**config.mk**
```make
export PLATFORM = asap7
export DESIGN_NAME = alu_cmd_sequencer_flat
export DESIGN_NICKNAME = d
export VERILOG_FILES = /design/src/rtl/alu_cmd_sequencer_if.sv /design/src/rtl/alu_cmd_sequencer.sv /design/src/flat_wrapper.sv
export SDC_FILE = /design/constraint.sdc
export NUM_CORES = 1
export LEC_CHECK = 0
export BUFFER_PORTS_ARGS = -buffer_cell BUFx2_ASAP7_75t_R
export CAP_MARGIN = 5
export CORE_UTILIZATION = 48
export CORNER = BC
export DETAILED_ROUTE_END_ITERATION = 16
export PLACE_DENSITY = 0.78
export SETUP_SLACK_MARGIN = 50.0
export SLEW_MARGIN = 20
export SYNTH_ARGS = -nofsm -noshare
export SYNTH_HDL_FRONTEND = slang
export SYNTH_SLANG_ARGS = --single-unit
```
**constraint.sdc**
```tcl
# times in ps, capacitances in fF
create_clock -name clk -period 380 [get_ports clk]
set_input_delay 76 -clock clk [delete_from_list [all_inputs] [get_ports clk]]
set_output_delay 76 -clock clk [all_outputs]
set_load 10 [all_outputs]
```
**src/rtl/alu_cmd_sequencer_if.sv**
```systemverilog
// Command, ALU-drive and response signals of the ALU command sequencer.
// master = sequencer side, slave = host/ALU side.
interface alu_cmd_sequencer_if;
    logic       cmd_valid;
    logic       cmd_ready;
    logic [3:0] cmd_opcode;
    logic [3:0] cmd_a;
    logic [3:0] cmd_b;
    logic [3:0] alu_a;
    logic [3:0] alu_b;
    logic [3:0] alu_opcode;
    logic [3:0] alu_x;
    logic [3:0] alu_y;
    logic       rsp_valid;
    logic       rsp_ready;
    logic [3:0] rsp_x;
    logic [3:0] rsp_y;
    logic [3:0] rsp_opcode;

    modport master (
        input  cmd_valid, cmd_opcode, cmd_a, cmd_b, alu_x, alu_y, rsp_ready,
        output cmd_ready, alu_a, alu_b, alu_opcode, rsp_valid, rsp_x, rsp_y, rsp_opcode
    );

    modport slave (
        output cmd_valid, cmd_opcode, cmd_a, cmd_b, alu_x, alu_y, rsp_ready,
        input  cmd_ready, alu_a, alu_b, alu_opcode, rsp_valid, rsp_x, rsp_y, rsp_opcode
    );
endinterface

```
**src/rtl/alu_cmd_sequencer.sv**
```systemverilog
// Drives registered operands onto a combinational ALU, waits SETTLE cycles,
// then returns the opcode-masked x/y result over a valid/ready response.
module alu_cmd_sequencer #(
    parameter int unsigned SETTLE = 1,
    parameter int unsigned CNT_W  = 8
) (
    input  logic                  clk,
    input  logic                  rst_n,
    alu_cmd_sequencer_if.master   bus,
    output logic                  busy,
    output logic [CNT_W-1:0]      done_count
);
    typedef enum logic [1:0] {
        IDLE  = 2'd0,
        DRIVE = 2'd1,
        RESP  = 2'd2
    } state_t;

    localparam logic [3:0] SETTLE_LAST = 4'(SETTLE - 1);

    state_t           r_state;
    logic [3:0]       r_settle_cnt;
    logic             r_cmd_ready;
    logic [3:0]       r_alu_a;
    logic [3:0]       r_alu_b;
    logic [3:0]       r_alu_opcode;
    logic             r_rsp_valid;
    logic [3:0]       r_rsp_x;
    logic [3:0]       r_rsp_y;
    logic [3:0]       r_rsp_opcode;
    logic [CNT_W-1:0] r_done_count;

    logic [3:0]       w_x_mask;
    logic [3:0]       w_y_mask;

    // The ALU leaves bits it does not define stale; keep only the defined ones.
    always_comb begin
        w_x_mask = 4'b0001;
        w_y_mask = '0;
        case (r_alu_opcode)
            4'h3, 4'h4, 4'h5, 4'hA, 4'hB,
            4'hC, 4'hD, 4'hE, 4'hF:       w_x_mask = '1;
            default:                      w_x_mask = 4'b0001;
        endcase
        case (r_alu_opcode)
            4'hC, 4'hD, 4'hE:             w_y_mask = '1;
            4'hA:                         w_y_mask = 4'b0001;
            default:                      w_y_mask = '0;
        endcase
    end

    always_ff @(posedge clk or negedge rst_n) begin
        if (!rst_n) begin
            r_state      <= IDLE;
            r_settle_cnt <= '0;
            r_cmd_ready  <= 1'b1;
            r_alu_a      <= '0;
            r_alu_b      <= '0;
            r_alu_opcode <= '0;
            r_rsp_valid  <= 1'b0;
            r_rsp_x      <= '0;
            r_rsp_y      <= '0;
            r_rsp_opcode <= '0;
            r_done_count <= '0;
        end else begin
            case (r_state)
                IDLE: begin
                    if (bus.cmd_valid) begin
                        r_alu_a      <= bus.cmd_a;
                        r_alu_b      <= bus.cmd_b;
                        r_alu_opcode <= bus.cmd_opcode;
                        r_settle_cnt <= '0;
                        r_cmd_ready  <= 1'b0;
                        r_state      <= DRIVE;
                    end
                end
                DRIVE: begin
                    if (r_settle_cnt == SETTLE_LAST) begin
                        r_rsp_x      <= bus.alu_x & w_x_mask;
                        r_rsp_y      <= bus.alu_y & w_y_mask;
                        r_rsp_opcode <= r_alu_opcode;
                        r_rsp_valid  <= 1'b1;
                        r_state      <= RESP;
                    end else begin
                        r_settle_cnt <= r_settle_cnt + 4'd1;
                    end
                end
                RESP: begin
                    if (bus.rsp_ready) begin
                        r_rsp_valid  <= 1'b0;
                        r_done_count <= r_done_count + 1'b1;
                        r_cmd_ready  <= 1'b1;
                        r_state      <= IDLE;
                    end
                end
                default: begin
                    r_cmd_ready <= 1'b1;
                    r_rsp_valid <= 1'b0;
                    r_state     <= IDLE;
                end
            endcase
        end
    end

    assign bus.cmd_ready  = r_cmd_ready;
    assign bus.alu_a      = r_alu_a;
    assign bus.alu_b      = r_alu_b;
    assign bus.alu_opcode = r_alu_opcode;
    assign bus.rsp_valid  = r_rsp_valid;
    assign bus.rsp_x      = r_rsp_x;
    assign bus.rsp_y      = r_rsp_y;
    assign bus.rsp_opcode = r_rsp_opcode;
    assign busy           = ~r_cmd_ready;
    assign done_count     = r_done_count;
endmodule

```
**src/flat_wrapper.sv**
```systemverilog
// flat-port wrapper written by rule: the top's interface ports become plain ports
module alu_cmd_sequencer_flat 
#(
    parameter int unsigned SETTLE = 1,
    parameter int unsigned CNT_W  = 8
)
  (clk, rst_n, busy, done_count, bus_cmd_valid, bus_cmd_opcode, bus_cmd_a, bus_cmd_b, bus_alu_x, bus_alu_y, bus_rsp_ready, bus_cmd_ready, bus_alu_a, bus_alu_b, bus_alu_opcode, bus_rsp_valid, bus_rsp_x, bus_rsp_y, bus_rsp_opcode);
  alu_cmd_sequencer_if bus_i ();
  input  logic clk;
  input  logic rst_n;
  output logic busy;
  output logic [CNT_W-1:0] done_count;
  input wire logic [$bits(bus_i.cmd_valid)-1:0] bus_cmd_valid;
  input wire logic [$bits(bus_i.cmd_opcode)-1:0] bus_cmd_opcode;
  input wire logic [$bits(bus_i.cmd_a)-1:0] bus_cmd_a;
  input wire logic [$bits(bus_i.cmd_b)-1:0] bus_cmd_b;
  input wire logic [$bits(bus_i.alu_x)-1:0] bus_alu_x;
  input wire logic [$bits(bus_i.alu_y)-1:0] bus_alu_y;
  input wire logic [$bits(bus_i.rsp_ready)-1:0] bus_rsp_ready;
  output wire logic [$bits(bus_i.cmd_ready)-1:0] bus_cmd_ready;
  output wire logic [$bits(bus_i.alu_a)-1:0] bus_alu_a;
  output wire logic [$bits(bus_i.alu_b)-1:0] bus_alu_b;
  output wire logic [$bits(bus_i.alu_opcode)-1:0] bus_alu_opcode;
  output wire logic [$bits(bus_i.rsp_valid)-1:0] bus_rsp_valid;
  output wire logic [$bits(bus_i.rsp_x)-1:0] bus_rsp_x;
  output wire logic [$bits(bus_i.rsp_y)-1:0] bus_rsp_y;
  output wire logic [$bits(bus_i.rsp_opcode)-1:0] bus_rsp_opcode;
  assign bus_i.cmd_valid = bus_cmd_valid;
  assign bus_i.cmd_opcode = bus_cmd_opcode;
  assign bus_i.cmd_a = bus_cmd_a;
  assign bus_i.cmd_b = bus_cmd_b;
  assign bus_i.alu_x = bus_alu_x;
  assign bus_i.alu_y = bus_alu_y;
  assign bus_i.rsp_ready = bus_rsp_ready;
  assign bus_cmd_ready = bus_i.cmd_ready;
  assign bus_alu_a = bus_i.alu_a;
  assign bus_alu_b = bus_i.alu_b;
  assign bus_alu_opcode = bus_i.alu_opcode;
  assign bus_rsp_valid = bus_i.rsp_valid;
  assign bus_rsp_x = bus_i.rsp_x;
  assign bus_rsp_y = bus_i.rsp_y;
  assign bus_rsp_opcode = bus_i.rsp_opcode;
  alu_cmd_sequencer #(.SETTLE(SETTLE), .CNT_W(CNT_W)) u_core (.clk(clk), .rst_n(rst_n), .bus(bus_i), .busy(busy), .done_count(done_count));
endmodule
```
==> impl_results.md <==
- Die area: 98.8 um2
- I/O pin count: 59
- Placer Congestion: 0.554
- Slew Limit Headroom: 52.3%
- Ys Warns: 1
- Synth area leaders: DFFASRHQNx1 50%, INVx1 5.9%, AO21x1 4.6%
- Post_cts resized: 0
- Outcome: finished clean
- # hold bufs at CTS: 0
- Final Hold Viols: 0
- DIE HEIGHT: 9.94 um
- Ant. Diodes: 0
- Largest net degree at the start of global routing: 41
- Final setup violation count: 0
- Total grt overflow: 0
- Hold depth: 1
- PwrDens: 24700 nW/um2
- Most used DFF post-synth: DFFASRHQNx1
- Seq cells post-synth: 40
- Post-Syn Instances: 196
- Post-DR wirelength/cell: 1.52 um
- Root buf cell: BUFx2
- Vias per inst: 5.86
- CP Class: flip-flop to primary output
- Clk slew on worst S/H paths: 27 ps
- Worst-margin pin slew: 153 ps
- Routed vias: 2046
- Setup TNS: 0 ps
- Most common cell in the netlist: INVx1
- Maximum vdd drop: 0.00359 V
- Sequential area share after synthesis: 50.1%
- Pins over their slew limit: 0
- Later-pin clock latency in the skew report: 40 ps
- Syn_area_per_cell: 0.154 um2
- Max Buffers Root-to-Sink: 2
- Hold WS: 39.9 ps
- Top post-synthesis cells by count: 41 x INVx1, 40 x DFFASRHQNx1, 16 x AO21x1
- Total core area: 61.7 um2
- First-pass GRT wire length: 896 um
- P_leak: 0.0165 uW
- Critical path required time: 304 ps
- RSZ-0062 raised after global routing: no
- Largest area contributor in the synthesized netlist: DFFASRHQNx1
- H-Tree Depth: 2
- Placed Instance Area: 36.8 um2
- CTS buffer count: 5
- Netlist cell types: 36
- Share of cells above drive strength 1: 38.5%
- Share of the synthesized area in the top cell type: 50.1%
- Cell area after synthesis: 30.3 um2
- Hold Path Class: flip-flop to flip-flop
- Initial DRC Count: 31
- Tot Pwr: 930 uW
- Die width: 9.94 um
- Critical Path Fanout Max: 5
- CP arrival: 146 ps
- Worst clock skew: 3.56 ps
- Setup bufs post-CTS: 0
- Reg2Reg Depth: 3
- Setup crit end kind: primary output
- Fillcell total: 333
- FMAX: 4510 MHz
- Max-Cap Viols: 0
- Detail Route Antenna Nets: 0
- Final net count: 314
- HPWL after detailed placement: 402 um
- P&R area growth vs syn: 24.1%
- Post-layout min period: 222 ps
- Gr usage total: 7.02%
- Vias in the first global route: 2032
- Port Buffers: 58
- Drt drc: 0
- Final period util: 58.3%
- Post-synth ARST share: 100%
- Worst Setup Start Kind: flip-flop
- Design area: 37.6 um2
- TritonCTS clock tree: done
- Initial Util: 49.0%
- FP Rows: 29
- Sink Count: 40
- TritonRoute pass-1 iters: 2
- Routed wire length: 529 um
flip-flops by register name, indices dropped and copies added (netlist names), 2 cells and up:
| register | flops |
|---|---|
| u_core.bus.rsp_x | 4 |
| u_core.bus.alu_a | 4 |
| u_core.bus.rsp_opcode | 4 |
| u_core.done_count | 8 |
| u_core.r_settle_cnt | 4 |
| u_core.r_state | 2 |
| u_core.bus.alu_b | 4 |
| u_core.bus.alu_opcode | 4 |
| u_core.bus.rsp_y | 4 |
final timing paths:
check | start | to | slack, ps
setup / recovery | u_core.bus.alu_opcode[2] | bus_alu_opcode[2] | 158
max in group asynchronous | rst_n | u_core.bus.cmd_ready | 280
hold reg to reg | u_core.bus.rsp_opcode[0] | u_core.bus.rsp_opcode[0] | 40
min in group asynchronous | rst_n | u_core.done_count[7] | 49
setup reg to reg | u_core.r_settle_cnt[0] | u_core.bus.rsp_x[2] | 163
hold / removal | u_core.bus.rsp_opcode[0] | u_core.bus.rsp_opcode[0] | 40
kinds of logic after synthesis:
group	Yosys count	synth area share, %
compound gates	42	17.3
xor+xnor	8	4.24
buf+inv	53	9.92
flops	40	50.1
other cells	1	0.145
simple gates	52	18.3
metrics by stage:
stage	setup WS (ps)	util, %	instances
final	158	60.9	349
after global placement	174	59.7	341
after detailed placement	169	59.7	341
after CTS	159	60.9	349
after global routing	151	60.9	349
after floorplan	182	-	235
area by class of cell:
type	count	area (um2)	area share, %
clock inverters	1	0.0729	0.194
tie cells	40	1.75	4.66
inverters	42	1.85	4.93
repair buffers	59	4.32	11.5
flip-flops and latches	40	15.2	40.4
multi-input cells	102	12.1	32.1
well taps	58	1.69	4.50
clock buffers	7	0.671	1.79
placed cells by master, fill, tap and decap left out, types with 3 or more instances in the layout:
cell type / instances
OR5x1: 4
INVx1: 41
AND4x2: 3
BUFx2: 64
OR4x1: 3
TIEHIx1: 40
OA21x2: 4
AND4x1: 8
XNOR2x2: 7
AO32x1: 4
AOI21x1: 5
AO31x2: 5
AND2x2: 14
OR3x1: 3
OR2x2: 3
DFFASRHQNx1: 40
AND3x1: 5
AO21x1: 16
per-layer routing:
metal,global-route usage (%),routed length [um],vias up
M7,0,0,-
M6,0,0,0
M5,2.59,26,0
M4,4.55,71,30
M3,13.1,242,124
M2,14.5,189,1099
M1,-,-,793
power by group:
group          switching [uW]  leakage (uW)  internal [uW]
registers                51.8       0.00450            238
clock network            52.1      0.000538           40.4
logic                     375        0.0115            172
total                     479        0.0165            451
worst max-delay path, stage by stage (launching register included):
cell         delay [ps]
DFFASRHQNx1          61
INVx1                15
BUFx2                28
Power figures use the tool's default switching activity.
